### config.mk
export PLATFORM = ihp-sg13g2
export DESIGN_NAME = bcd_3digit_to_binary_seq
export DESIGN_NICKNAME = d
export VERILOG_FILES = /design/src/rtl/bcd_3digit_to_binary_seq_pkg.sv /design/src/rtl/bcd_3digit_to_binary_seq_sub3.sv /design/src/rtl/bcd_3digit_to_binary_seq.sv
export SDC_FILE = /design/constraint.sdc
export NUM_CORES = 1
export LEC_CHECK = 0
export ABC_AREA = 1
export BUFFER_PORTS_ARGS = -buffer_cell sg13g2_buf_2
export CORE_ASPECT_RATIO = 1.4
export CORE_UTILIZATION = 60
export DETAILED_ROUTE_END_ITERATION = 6
export GPL_TIMING_DRIVEN = 0
export PLACE_DENSITY = 0.82
export SYNTH_ARGS = -nofsm -noshare
export SYNTH_HDL_FRONTEND = slang
export SYNTH_HIERARCHICAL = 1
export SYNTH_SLANG_ARGS = --single-unit
export TNS_END_PERCENT = 30
### constraint.sdc
create_clock -name clk -period 2.19 [get_ports clk]
set_input_delay 0.3285 -clock clk [delete_from_list [all_inputs] [get_ports clk]]
set_output_delay 0.3285 -clock clk [all_outputs]
set_load 0.01 [all_outputs]
### src/rtl/bcd_3digit_to_binary_seq_pkg.sv
// Shared definitions for the sequential BCD-to-binary converter.
package bcd_3digit_to_binary_seq_pkg;

    // Converter control states.
    typedef enum logic [1:0] {
        IDLE   = 2'd0,
        SHIFT  = 2'd1,
        FINISH = 2'd2
    } state_t;

    // Width of one packed BCD digit.
    localparam int DIGIT_W = 4;

    // Largest legal value of a BCD digit.
    localparam int BCD_MAX_DIGIT = 9;

    // Width of a counter that must be able to hold the value bin_w.
    function automatic int cnt_width(input int bin_w);
        return $clog2(bin_w + 1);
    endfunction

endpackage

### src/rtl/bcd_3digit_to_binary_seq_sub3.sv
// Per-digit reverse double-dabble adjust: digits of 8 or more lose 3.
module bcd_digit_sub3
    import bcd_3digit_to_binary_seq_pkg::*;
(
    input  logic [DIGIT_W-1:0] digit,
    output logic [DIGIT_W-1:0] adjusted
);

    // Only digits >= 8 are adjusted, so the subtraction cannot underflow.
    assign adjusted = (digit >= DIGIT_W'(8)) ? digit - DIGIT_W'(3) : digit;

endmodule

### src/rtl/bcd_3digit_to_binary_seq.sv
// Sequential packed-BCD to unsigned binary converter (reverse double dabble),
// one result bit per clock, with a start/busy/done handshake.
module bcd_3digit_to_binary_seq
    import bcd_3digit_to_binary_seq_pkg::*;
#(
    parameter int DIGITS = 3,
    parameter int BIN_W  = 8
) (
    input  logic                        clk,
    input  logic                        rst_n,
    input  logic                        start,
    input  logic [DIGIT_W*DIGITS-1:0]   bcd_in,
    output logic                        busy,
    output logic                        done,
    output logic [BIN_W-1:0]            bin_out,
    output logic                        err
);

    localparam int BCD_W = DIGIT_W * DIGITS;
    localparam int CNT_W = cnt_width(BIN_W);

    state_t            state;
    state_t            state_next;
    logic              do_load;
    logic              do_shift;
    logic              do_finish;

    logic [BCD_W-1:0]  bcd_reg;
    logic [BIN_W-1:0]  bin_reg;
    logic [CNT_W-1:0]  cnt;
    logic              inv;

    logic [BCD_W-1:0]  bcd_shift;
    logic [BCD_W-1:0]  bcd_adj;
    logic [BIN_W-1:0]  bin_shift;
    logic              any_bad;
    logic              ovf;

    // {bcd_reg, bin_reg} shifted right by one as a single register.
    assign bcd_shift = bcd_reg >> 1;
    assign bin_shift = {bcd_reg[0], bin_reg[BIN_W-1:1]};

    // Anything left in the BCD register after all shifts means the value
    // does not fit in BIN_W bits.
    assign ovf = |bcd_reg;

    genvar g;
    generate
        for (g = 0; g < DIGITS; g++) begin : g_digit
            bcd_digit_sub3 u_sub3 (
                .digit    (bcd_shift[g*DIGIT_W +: DIGIT_W]),
                .adjusted (bcd_adj[g*DIGIT_W +: DIGIT_W])
            );
        end
    endgenerate

    // Flag any incoming nibble that is not a decimal digit.
    always_comb begin
        any_bad = 1'b0;
        for (int i = 0; i < DIGITS; i++) begin
            if (bcd_in[i*DIGIT_W +: DIGIT_W] > DIGIT_W'(BCD_MAX_DIGIT)) begin
                any_bad = 1'b1;
            end
        end
    end

    // State register.
    always_ff @(posedge clk or negedge rst_n) begin
        if (!rst_n) begin
            state <= IDLE;
        end else begin
            state <= state_next;
        end
    end

    // Next-state decode and per-state datapath strobes.
    always_comb begin
        state_next = state;
        do_load    = 1'b0;
        do_shift   = 1'b0;
        do_finish  = 1'b0;
        case (state)
            IDLE: begin
                if (start) begin
                    do_load    = 1'b1;
                    state_next = SHIFT;
                end
            end
            SHIFT: begin
                do_shift = 1'b1;
                if (cnt == CNT_W'(BIN_W - 1)) begin
                    state_next = FINISH;
                end
            end
            FINISH: begin
                do_finish  = 1'b1;
                state_next = IDLE;
            end
            default: state_next = IDLE;
        endcase
    end

    // Shift registers, iteration counter and registered outputs.
    always_ff @(posedge clk or negedge rst_n) begin
        if (!rst_n) begin
            bcd_reg <= '0;
            bin_reg <= '0;
            cnt     <= '0;
            inv     <= 1'b0;
            busy    <= 1'b0;
            done    <= 1'b0;
            err     <= 1'b0;
            bin_out <= '0;
        end else begin
            done <= 1'b0;
            if (do_load) begin
                bcd_reg <= bcd_in;
                bin_reg <= '0;
                inv     <= any_bad;
                cnt     <= '0;
                busy    <= 1'b1;
            end
            if (do_shift) begin
                bcd_reg <= bcd_adj;
                bin_reg <= bin_shift;
                cnt     <= cnt + CNT_W'(1);
            end
            if (do_finish) begin
                err     <= inv | ovf;
                bin_out <= (inv | ovf) ? '0 : bin_reg;
                done    <= 1'b1;
                busy    <= 1'b0;
            end
        end
    end

endmodule
### ihp-sg13g2_excerpts/config.mk
# Some lines of ihp-sg13g2/config.mk
# The design's config.mk overrides what is set with ?=.
export DONT_USE_CELLS += \
sg13g2_lgcp_1 \
sg13g2_sighold \
sg13g2_slgcp_1 \
sg13g2_dfrbp_2
export IO_PLACER_V ?= Metal2
export IO_PLACER_H ?= Metal3
export MIN_ROUTING_LAYER    ?= Metal2
export MAX_ROUTING_LAYER    ?= Metal5
### ihp-sg13g2_excerpts/tech.lef
# Some lines of ihp-sg13g2/lef/sg13g2_tech.lef
LAYER Metal1
  TYPE ROUTING ;
  DIRECTION HORIZONTAL ;
  PITCH 0.42 ;
  WIDTH 0.16 ;
END Metal1
LAYER Metal2
  TYPE ROUTING ;
  DIRECTION VERTICAL ;
  PITCH 0.48 ;
  WIDTH 0.20 ;
END Metal2
LAYER Metal3
  TYPE ROUTING ;
  DIRECTION HORIZONTAL ;
  PITCH 0.42 ;
  WIDTH 0.20 ;
END Metal3
LAYER Metal4
  TYPE ROUTING ;
  DIRECTION VERTICAL ;
  PITCH 0.48 ;
  WIDTH 0.20 ;
END Metal4
LAYER Metal5
  TYPE ROUTING ;
  DIRECTION HORIZONTAL ;
  PITCH 0.42 ;
  WIDTH 0.20 ;
END Metal5
# Some lines of ihp-sg13g2/lef/sg13g2_stdcell.lef
SITE CoreSite
  CLASS CORE ;
  SIZE 0.48 BY 3.78 ;
END CoreSite
### ihp-sg13g2_excerpts/setRC.tcl
# Some lines of ihp-sg13g2/setRC.tcl
# Resistance in kohm and capacitance in pF, per um of wire. Final timing uses extracted values instead.
set_layer_rc -layer Metal2 -resistance 2.53519E-03 -capacitance 1.69121E-04
set_layer_rc -layer Metal3 -resistance 1.54329E-03 -capacitance 1.82832E-04
set_layer_rc -layer Metal4 -resistance 6.31424E-04 -capacitance 1.66454E-04
set_layer_rc -layer Metal5 -resistance 6.84051E-04 -capacitance 8.57431E-05
set_wire_rc -signal -resistance 2.07259E-03 -capacitance 1.73072E-04
set_wire_rc -clock -resistance 2.48603E-03 -capacitance 1.44812E-04
### ihp-sg13g2_excerpts/cells.lib
/* Parts of the Liberty data used for synthesis and timing (excerpt, values as in the source).
   Cells: for some kinds of gate, the type with the most instances after synthesis (run 1). Some
   cells of the worst setup path after layout (run 1) are included. Delay tables are given for some
   arcs of that path, cut to the rows and columns near its slews and loads. Other cells, attributes
   and tables are omitted. */
/* ihp-sg13g2/lib/sg13g2_stdcell_typ_1p20V_25C.lib */
library (sg13g2_stdcell_typ_1p20V_25C) {
  delay_model : table_lookup;
  capacitive_load_unit (1,pf);
  leakage_power_unit : "1pW";
  time_unit : "1ns";
  voltage_unit : "1V";
  nom_temperature : 25;
  nom_voltage : 1.2;
  operating_conditions (sg13g2_stdcell_typ_1p20V_25C) {
    process : 1;
    temperature : 25;
    voltage : 1.2;
  }
  lu_table_template (TIMING_DELAY_7x7ds1) {
    variable_1 : input_net_transition;
    variable_2 : total_output_net_capacitance;
  }
  cell (sg13g2_buf_1) {
    area : 7.2576;
    pin (X) {
      direction : "output";
      function : "A";
      timing () {
        related_pin : "A";
        timing_sense : positive_unate;
        timing_type : combinational;
        cell_rise (TIMING_DELAY_7x7ds1) {
          index_1 ("0.0186, 0.0966");
          index_2 ("0.0234, 0.039, 0.0648");
          values ( \
            "0.115315, 0.158891, 0.230819", \
            "0.149228, 0.192875, 0.26469" \
          );
        }
      }
    }
    pin (A) {
      direction : "input";
      capacitance : 0.00226339;
    }
  }
  cell (sg13g2_buf_8) {
    area : 23.5872;
    pin (X) {
      direction : "output";
      function : "A";
      timing () {
        related_pin : "A";
        timing_sense : positive_unate;
        timing_type : combinational;
        cell_rise (TIMING_DELAY_7x7ds1) {
          index_1 ("0.0966, 0.174, 0.3294");
          index_2 ("0.001, 0.1872");
          values ( \
            "0.0936785, 0.167695", \
            "0.118276, 0.194256", \
            "0.153844, 0.234287" \
          );
        }
      }
    }
    pin (A) {
      direction : "input";
      capacitance : 0.00856578;
    }
  }
  cell (sg13g2_dfrbpq_1) {
    area : 48.9888;
    cell_leakage_power : 510.516;
    pin (Q) {
      direction : "output";
      function : "IQ";
      timing () {
        related_pin : "CLK";
        timing_sense : non_unate;
        timing_type : rising_edge;
        cell_fall (TIMING_DELAY_7x7ds1) {
          index_1 ("0.0186, 0.0966");
          index_2 ("0.001, 0.0234");
          values ( \
            "0.154285, 0.209118", \
            "0.191894, 0.246853" \
          );
        }
      }
    }
    pin (CLK) {
      direction : "input";
      capacitance : 0.00276968;
    }
    pin (D) {
      direction : "input";
      capacitance : 0.00141962;
    }
    pin (RESET_B) {
      direction : "input";
      capacitance : 0.00508666;
    }
    ff (IQ,IQN) {
      clear : "RESET_B'";
      clocked_on : "CLK";
      next_state : "D";
    }
  }
  cell (sg13g2_inv_4) {
    area : 10.8864;
    pin (Y) {
      direction : "output";
      function : "!(A)";
      timing () {
        related_pin : "A";
        timing_sense : negative_unate;
        timing_type : combinational;
        cell_rise (TIMING_DELAY_7x7ds1) {
          index_1 ("0.0186, 0.0966");
          index_2 ("0.001, 0.0936");
          values ( \
            "0.01671, 0.0844096", \
            "0.031066, 0.126824" \
          );
        }
      }
    }
    pin (A) {
      direction : "input";
      capacitance : 0.0112211;
    }
  }
  cell (sg13g2_nand2_1) {
    area : 7.2576;
    cell_leakage_power : 81.2456;
    pin (Y) {
      direction : "output";
      function : "!(A*B)";
      timing () {
        related_pin : "A";
        timing_sense : negative_unate;
        timing_type : combinational;
        cell_fall (TIMING_DELAY_7x7ds1) {
          index_1 ("0.0186, 0.0966, 0.174");
          index_2 ("0.001, 0.0234, 0.039");
          values ( \
            "0.0301493, 0.124142, 0.187883", \
            "0.0529312, 0.165599, 0.230177", \
            "0.0657727, 0.201198, 0.27019" \
          );
        }
      }
    }
    pin (A) {
      direction : "input";
      capacitance : 0.00288593;
    }
    pin (B) {
      direction : "input";
      capacitance : 0.00297812;
    }
  }
  cell (sg13g2_nor2_1) {
    area : 7.2576;
    cell_leakage_power : 82.9235;
    pin (Y) {
      direction : "output";
      function : "!(A+B)";
    }
    pin (A) {
      direction : "input";
      capacitance : 0.00304068;
    }
    pin (B) {
      direction : "input";
      capacitance : 0.00291906;
    }
  }
}
======== Use of the excerpt's cells after synthesis (run 1) ========
instances and area
  library cell                   count  total area (um^2)
  nand2_1                        65     471.7
  dfrbpq_1                       38     1861.6
  nor2_1                         24     174.2
  buf_8                          3      70.8
  inv_4                          2      21.8
  types not in the excerpt (17)  105    943.5
  total                          237    3543.5

======== Cell delays on the worst setup path of the routed design (run 1) ========
Extracted parasitics: loads include the wires, and delays are computed at the effective capacitance, not at the whole load.
launch
  path kind ............................... register to register
  clock arrival at the launching flip-flop .. 0.2236 ns
arc by arc
  library cell  arc     transitions  wire delay to the input (ns)  input transition (ns)  output load (pF)  cell delay (ns)
  dfrbpq_1      CLK->Q  rise->fall   0.0000                        0.0433                 0.0181            0.2079
  inv_4         A->Y    fall->rise   0.0001                        0.0632                 0.0103            0.0334
  nand2_1       A->Y    rise->fall   0.0000                        0.0257                 0.0146            0.0901
  inv_1         A->Y    fall->rise   0.0001                        0.0921                 0.0202            0.1125
  buf_8         A->X    rise->rise   0.0002                        0.1011                 0.0173            0.1015
  buf_1         A->X    rise->rise   0.0002                        0.0258                 0.0394            0.1626
  nand3_1       A->Y    rise->fall   0.0004                        0.1656                 0.0079            0.1343
  nand3_1       B->Y    fall->rise   0.0001                        0.1066                 0.0027            0.0653
at the end point
  arrival time ............................ 1.1324 ns
  data required time ...................... 2.2938 ns
  slack ................................... 1.1614 ns

==> results of run 1 <==
==> power groups by stage <==
stage               Sequential [uW]  Combinational (uW)  Clock [uW]
floorplan                      1390                 496           0
global placement               1420                 615           0
detailed placement             1420                 671           0
CTS                            1410                 673         312
global route                   1430                 758         342
finish                         1410                 670         305
==> path summary, 6_finish.rpt <==
| check | startpoint | endpoint | slack [ns] | cells after the start |
|---|---|---|---|---|
| max in group asynchronous | rst_n | bin_out[3] | 1.20 | 4 |
| worst max-delay path | state[1] | bcd_reg[11] | 1.16 | 7 |
| worst max register to register | state[1] | bcd_reg[11] | 1.16 | 7 |
| worst min register to register | bin_reg[1] | bin_reg[0] | 0.29 | 2 |
| worst min-delay path | bin_reg[1] | bin_reg[0] | 0.29 | 2 |
| min in group asynchronous | rst_n | bin_reg[3] | 0.45 | 2 |
==> synth_stat cells, types with 2 or more instances <==
library cell	n	share of area, %
nand2_2	12	3.7
a21oi_1	10	2.6
a21o_1	2	0.72
inv_4	2	0.61
nand2_1	65	13
inv_1	20	3.1
nand3_1	29	7.4
buf_2	4	1.0
xor2_1	3	1.2
dfrbpq_1	38	53
buf_8	3	2.0
o21ai_1	14	3.6
xnor2_1	3	1.2
nor2_1	24	4.9
==> cell families (layout without fill, tap and decap cells) <==
family / after synthesis / count (layout) / synth area share, %
buffers and inverters: 30 / 82 / 6.912
AND/OR/NAND/NOR: 136 / 136 / 31.03
XOR/XNOR: 6 / 6 / 2.458
flip-flops: 38 / 38 / 52.53
other: 1 / 5 / 0.2048
AO/OA/AOI/OAI: 26 / 26 / 6.861
==> layout make-up <==
| type | instances | area [sq um] |
|---|---|---|
| buffer | 7 | 107.1 |
| tie | 5 | 36.29 |
| multi-input combinational | 168 | 1430 |
| clock inverter | 2 | 10.89 |
| fill | 281 | 1535 |
| sequential | 38 | 1862 |
| inverter | 23 | 137.9 |
| timing repair buffer | 41 | 342.9 |
| clock buffer | 9 | 130.6 |
==> per-stage QoR <==
step	cells	total power, uW	setup WS (ns)	utilization (%)	instance area [sq um]
final	293	2386	1.161	72.55	4057
after global placement	266	2033	1.164	67.94	3799
after detailed placement	282	2094	0.9431	70.02	3915
after global routing	293	2534	1.057	72.55	4057
after floorplan	241	1890	1.363	-	3573
after CTS	293	2397	1.162	72.55	4057
==> critical path: stages, from the launching register on <==
cell	delay, ns
dfrbpq_1	0.21
inv_4	0.03
nand2_1	0.09
inv_1	0.11
buf_8	0.10
buf_1	0.16
nand3_1	0.13
nand3_1	0.07
==> layer usage <==
layer	vias up	wire, um
Metal5	-	0
Metal4	0	99
Metal3	20	2384
Metal2	713	3526
Metal1	891	-
==> run_results.csv, run 1 <==
group,metric,value,unit
run_status,status,"finished clean",
timing,setup_viol,0,
global_route,antenna_found_initial,0,
power_and_ir_drop,leakage,0.1162,uW
cts,worstSkewPairLatency,0.22,ns
layout,layout-drive-gt1-share,19.80,%
timing,hold_viol,0,
route,wl_per_cell,20.51,um
layout,mostFrequentLayoutCell,"nand2_1",
timing,fmax,0.9722,GHz
timing,setup-tns-final,0,ns
global_route,grt_pass1_vias,1649,
placed_design,numPortBuffers,25,
timing,finalMaxSlewViolations,0,
timing,clock_skew,0.005115,ns
cts,path_clk_slew,0.04,ns
route,dr.pass1.iters,4,
cts,hold_buffers,0,
layout,final_nets,308,
critical_path,start_kind,"register",
timing,worst_pin_slew,0.2305,ns
yosys,ys_warn_count,6,
yosys,synth_cell_types,22,
layout,diodes,0,
global_route,grt_use_metal3,9.988,%
timing,period_share,46.97,%
critical_path,crit_path_end_kind,"register",
timing,min_period,1.029,ns
placed_design,gp_congestion,0.4941,
global_route,grt_use_metal2,20.45,%
route,drc,0,
timing,rsz0062_at_grt,"false",
critical_path,worstSetupPathType,"reg2reg",
timing,fanout_violations,0,
yosys,avgSynthCellArea,14.95,sq um
global_route,grt_use_total,7.350,%
yosys,ys.flop_type,"dfrbpq_1",
yosys,syn_inst,237,
die,coreArea,0.005592,sq mm
die,die_area,0.01259,sq mm
die,io_pins,26,
layout,largest_register_ffs,12,
cts,htreeDepth,3,
global_route,use_metal4,0,%
global_route,grt_pass1_wl,9914,um
power_and_ir_drop,vdd_drop_max,6.999,mV
cts,cts_buffers,9,
cts,cts_resized,0,
power_and_ir_drop,power_frac_comb,28.1,%
critical_path,crit_required,2.29,ns
cts,clockRootBuffer,"buf_4",
die,tap_cells,0,
cts,cts_tree,"built",
die,die-width,99.95,um
route,routed_wl,6010,um
die,start_util,63.37,%
global_route,grt_overflow,0,
yosys,synthesis.area,0.003544,sq mm
route,via_per_inst,5.543,
critical_path,cp_max_fo,8,
power_and_ir_drop,powerDensity,588.0,mW/mm^2
timing,whs,0.2918,ns
cts,cts.sinks,38,
cts,clock_path_buffers,2,
global_route,grt_max_degree,9,
layout,syn2layout_area_growth,14.49,%
timing,slew_headroom,90.81,%
power_and_ir_drop,p_clk_share,12.8,%
power_and_ir_drop,sw_frac_of_total,27.61,%
route,postRouteAntennaNets,0,
die,die_h,125.9,um
layout,final_cell_mix,"65 x nand2_1, 38 x dfrbpq_1, 29 x nand3_1, 29 x buf_2, 24 x nor2_1",
global_route,grt.busiest_layer,"Metal2",
power_and_ir_drop,p_int,1727,uW
critical_path,crit_arrival,1.13,ns
route,num_vias,1624,
power_and_ir_drop,power_switching,658.7,uW
route,drtIter0Drc,72,
cts,cts_setup_buffers,0,
flow_run,max_cap_violations,0,
power_and_ir_drop,p_seq_share,59.1,%
placed_design,dpl.hpwl,4793,um
die,rows,23,
hold_path,hp-class,"reg2reg",
yosys,synth_seq_cells,38,
yosys,yosysSeqAreaShare,52.53,%
(Power assumes the default switching activity.)
==> inputs of run 2 (changes only) <==
CORE_UTILIZATION = 57   (was 60)
PLACE_DENSITY = 0.79   (was 0.82)
clock period = 1.1 ns   (was 2.19 ns; I/O delays follow)
==> run_results.csv, run 2 (synthesized netlist as in run 1, its figures left out) <==
group,metric,value,unit
run_status,status,"finished clean",
cts,cts_tree,"built",
timing,worst_pin_slew,0.2226,ns
route,dr.pass1.iters,4,
timing,fmax,0.9866,GHz
timing,slew_headroom,91.12,%
cts,path_clk_slew,0.04,ns
cts,clockRootBuffer,"buf_4",
power_and_ir_drop,p_clk_share,12.6,%
global_route,grt_pass1_wl,10100,um
power_and_ir_drop,power_switching,1308,uW
cts,cts.sinks,38,
timing,setup-tns-final,0,ns
global_route,grt_use_total,7.209,%
critical_path,crit_path_end_kind,"register",
layout,mostFrequentLayoutCell,"nand2_1",
layout,multiInputGateArea,0.001430,sq mm
critical_path,rrSetupSlack,0.09,ns
cts,worstSkewPairLatency,0.22,ns
critical_path,rr_endpoint,"bin_out[3]",
hold_path,hold_start,"bcd_in[9]",
critical_path,crit_arrival,1.11,ns
hold_path,holdPathStages,3,
power_and_ir_drop,power_frac_comb,28.0,%
global_route,grt_max_degree,9,
critical_path,start_kind,"register",
die,io_pins,26,
route,via_per_inst,5.549,
critical_path,worstRegToRegCells,7,
placed_design,numPortBuffers,25,
layout,layout-drive-gt1-share,20.82,%
route,drtIter0Drc,95,
die,coreArea,0.006009,sq mm
die,rows,24,
layout,diodes,0,
power_and_ir_drop,sw_frac_of_total,27.51,%
hold_path,hp-class,"in2reg",
layout,syn2layout_area_growth,14.64,%
cts,cts_buffers,9,
layout,final_cell_mix,"65 x nand2_1, 38 x dfrbpq_1, 32 x buf_2",
critical_path,path_cells,"inv_1 -> nand2_2 -> buf_1 -> buf_2 -> buf_1 -> nand2_1 -> nand2_1",
critical_path,worstSetupPathType,"reg2reg",
layout,largest_register_ffs,12,
cts,htreeDepth,3,
cts,cts_setup_buffers,0,
timing,clock_skew,0.004390,ns
layout,nFillCells,319,
global_route,grt_pass1_vias,1684,
route,routed_wl,6080,um
timing,rsz0062_at_grt,"false",
route,num_vias,1626,
die,start_util,58.97,%
timing,min_period,1.014,ns
cts,hold_buffers,0,
power_and_ir_drop,powerDensity,1170,mW/mm^2
critical_path,crit_slowest_cell,"dfrbpq_1",
placed_design,gp_congestion,0.4946,
power_and_ir_drop,p_seq_share,59.4,%
die,tap_cells,0,
layout,fin_util,67.60,%
critical_path,cp_max_fo,8,
timing,setup_viol,0,
critical_path,r2r_start,"state[0]",
critical_path,crit_path_max_incr_delay,0.21,ns
timing,whs,0.1486,ns
layout,regArea,0.001862,sq mm
timing,period_share,92.14,%
die,die_h,128.3,um
hold_path,hold_end,"bcd_reg[9]",
die,die_area,0.01304,sq mm
timing,hold_viol,0,
route,drc,0,
cts,cts_resized,0,
global_route,grt_overflow,0,
global_route,antenna_found_initial,0,
timing,finalMaxSlewViolations,0,
power_and_ir_drop,leakage,0.1401,uW
timing,fanout_violations,0,
placed_design,dpl.hpwl,4691,um
die,die-width,101.6,um
route,postRouteAntennaNets,0,
layout,final_nets,308,
layout,stdcell_area,0.004062,sq mm
power_and_ir_drop,p_int,3446,uW
cts,clock_path_buffers,2,
route,wl_per_cell,20.75,um
placed_design,placed_area,0.003915,sq mm
power_and_ir_drop,vdd_drop_max,25.12,mV
flow_run,max_cap_violations,0,
critical_path,crit_required,1.20,ns
==> run 2: changes by cell type in the layout (fill, tap and decap cells not counted) <==
cell,delta
buf_1,-3
buf_2,+3
==> run 2: how the worst max path moves through the flow <==
stage | from | endpoint | slack, ns | depth (start not counted)
finish | state[0] | bin_out[3] | 0.09 | 7
CTS | state[1] | bcd_reg[10] | 0.05 | 7
global placement | rst_n | bin_reg[0] | 0.23 | 1
floorplan | bcd_reg[8] | err | 0.37 | 6
global route | state[0] | bin_out[2] | 0.001 | 7
detailed placement | start | bcd_reg[10] | 0.06 | 7
==> run 2: metal layers <==
metal / vias up / share of wire (%) / global-route usage [%] / routed length [um]
Metal1: 883 / - / - / -
Metal2: 701 / 56 / 20.57 / 3379
Metal3: 42 / 40 / 10.01 / 2407
Metal4: 0 / 4.8 / 0 / 292
Metal5: - / 0 / 0 / 0
==> run 2: critical path: cells and delay by family, from the launching register on <==
| kind | cells | cell delay, ns |
|---|---|---|
| buffers and inverters | 4 | 0.50 |
| flip-flops | 1 | 0.21 |
| AND/OR/NAND/NOR | 3 | 0.18 |
==> run 2: area by class of cell <==
type / count / area share, %
Buffer: 7 / 2.635
Clock buffer: 9 / 3.216
Clock inverter: 2 / 0.2680
Inverter: 23 / 3.394
Multi-Input combinational cell: 168 / 35.19
Sequential cell: 38 / 45.82
Tie cell: 5 / 0.8933
Timing Repair Buffer: 41 / 8.575
==> run 2: metrics by stage <==
step / setup slack [ns] / total power [uW] / instances
floorplan: 0.3729 / 3762 / 241
global placement: 0.2278 / 4059 / 266
detailed placement: 0.06298 / 4171 / 282
CTS: 0.04578 / 4778 / 293
global route: 0.001082 / 5066 / 293
finish: 0.08646 / 4754 / 293
==> run 2: power groups by stage <==
stage                     Clock [uW]  Combinational, uW  Sequential (uW)
final                            600               1330             2820
after global routing             676               1520             2870
after CTS                        620               1330             2820
after detailed placement           0               1330             2840
after global placement             0               1230             2830
after floorplan                    0                987             2770
==> inputs of run 3 (changes only) <==
CELL_PAD_IN_SITES_DETAIL_PLACEMENT = 1   (was unset)
CELL_PAD_IN_SITES_GLOBAL_PLACEMENT = 2   (was unset)
CORE_UTILIZATION = 37   (was 57)
PLACE_DENSITY = 0.78   (was 0.79)
==> run_results.csv, run 3 (synthesized netlist as in run 1, its figures left out) <==
group,metric,value,unit
run_status,status,"finished clean",
timing,fanout_violations,0,
timing,finalMaxSlewViolations,0,
cts,clock_path_buffers,2,
cts,clockRootBuffer,"buf_4",
timing,hold_viol,0,
global_route,grt_use_total,6.002,%
timing,fmax,0.9789,GHz
timing,worst_pin_slew,0.2537,ns
die,tap_cells,0,
route,drtIter0Drc,37,
route,routed_wl,7098,um
timing,rsz0062_at_grt,"false",
critical_path,crit_arrival,1.11,ns
timing,slew_headroom,89.88,%
layout,regArea,0.001862,sq mm
flow_run,max_cap_violations,0,
timing,setup_viol,0,
cts,path_clk_slew,0.04,ns
route,routed-wl-metal4,22,um
die,io_pins,26,
layout,fin_util,43.68,%
route,num_vias,1610,
layout,multiInputGateArea,0.001430,sq mm
route,drc,0,
critical_path,start_kind,"register",
route,via_per_inst,5.495,
critical_path,crit_path_end_kind,"register",
cts,htreeDepth,3,
global_route,grt_pass1_vias,1778,
die,rows,30,
placed_design,dpl.hpwl,5426,um
timing,setup-tns-final,0,ns
cts,cts_buffers,9,
critical_path,crit_required,1.19,ns
die,coreArea,0.009308,sq mm
layout,mostFrequentLayoutCell,"nand2_1",
die,start_util,38.07,%
route,wl_metal3,2766,um
placed_design,numPortBuffers,25,
layout,final_cell_mix,"65 x nand2_1, 38 x dfrbpq_1, 34 x buf_2",
power_and_ir_drop,vdd_drop_max,7.142,mV
critical_path,worstSetupPathType,"reg2reg",
global_route,grt_max_degree,9,
global_route,grt_overflow,0,
hold_path,hp-class,"in2reg",
die,die_area,0.01775,sq mm
cts,cts_setup_buffers,0,
critical_path,cp_max_fo,8,
cts,cts.sinks,38,
power_and_ir_drop,leakage,0.3163,uW
timing,period_share,92.86,%
layout,nFillCells,695,
layout,largest_register_ffs,12,
layout,syn2layout_area_growth,14.75,%
layout,final_nets,308,
die,die-width,117.7,um
die,die_h,150.8,um
global_route,antenna_found_initial,0,
global_route,grt_pass1_wl,11400,um
cts,worstSkewPairLatency,0.23,ns
route,wl_metal2,4308,um
cts,cts_tree,"built",
timing,clock_skew,0.007011,ns
timing,min_period,1.022,ns
layout,diodes,0,
power_and_ir_drop,powerDensity,1186,mW/mm^2
layout,layout-drive-gt1-share,21.50,%
placed_design,gp_congestion,0.4783,
cts,cts_resized,0,
cts,hold_buffers,0,
route,dr.pass1.iters,3,
route,wl_per_cell,24.23,um
route,postRouteAntennaNets,0,
[run 3: final timing paths]
| kind | from | to | slack (ns) | cells after the start |
|---|---|---|---|---|
| max | state[1] | bin_reg[2] | 0.08 | 7 |
| min | bcd_in[6] | bcd_reg[6] | 0.14 | 3 |
| max reg2reg | state[1] | bin_reg[2] | 0.08 | 7 |
| min reg2reg | bin_reg[7] | bin_reg[6] | 0.29 | 2 |
| max in group asynchronous | rst_n | bin_reg[4] | 0.48 | 3 |
| min in group asynchronous | rst_n | bin_reg[3] | 0.27 | 2 |
[run 3: per-layer routing]
layer	GRT usage [%]	part of all wire, %	vias up
Metal5	0	0	-
Metal4	0	0.31	0
Metal3	8.439	39	2
Metal2	16.77	61	721
Metal1	-	-	887
[run 3: layout make-up]
cell class / instances / area share (%)
repair buffers: 41 / 8.657
multi-input cells: 168 / 35.16
clock buffers: 9 / 3.213
inverters: 23 / 3.391
flip-flops and latches: 38 / 45.78
plain buffers: 7 / 2.633
tie cells: 5 / 0.8925
clock inverters: 2 / 0.2677
[run 3: power by group]
group / switching [uW] / internal [uW] / total [uW]
clock: 335 / 305 / 641
sequential: 277 / 2540 / 2820
combinational: 764 / 601 / 1370
[run 3: stage by stage]
step	power, uW	cells	hold slack (ns)	setup WS [ns]	cell area (sq um)
finish	4824	293	0.1430	0.07849	4066
global route	5145	293	0.1287	0.0005204	4066
detailed placement	4206	282	0.2822	0.03891	3915
CTS	4852	293	0.1375	0.02133	4057
floorplan	3762	241	0.2614	0.3729	3573
global placement	4107	266	0.2711	0.1983	3799
[run 3: worst max-delay path, cell delays in order, from the launching register on]
cell	delay [ns]
dfrbpq_1	0.21
inv_4	0.03
nand2_2	0.14
inv_4	0.08
buf_2	0.10
buf_1	0.18
nand2_1	0.09
o21ai_1	0.06
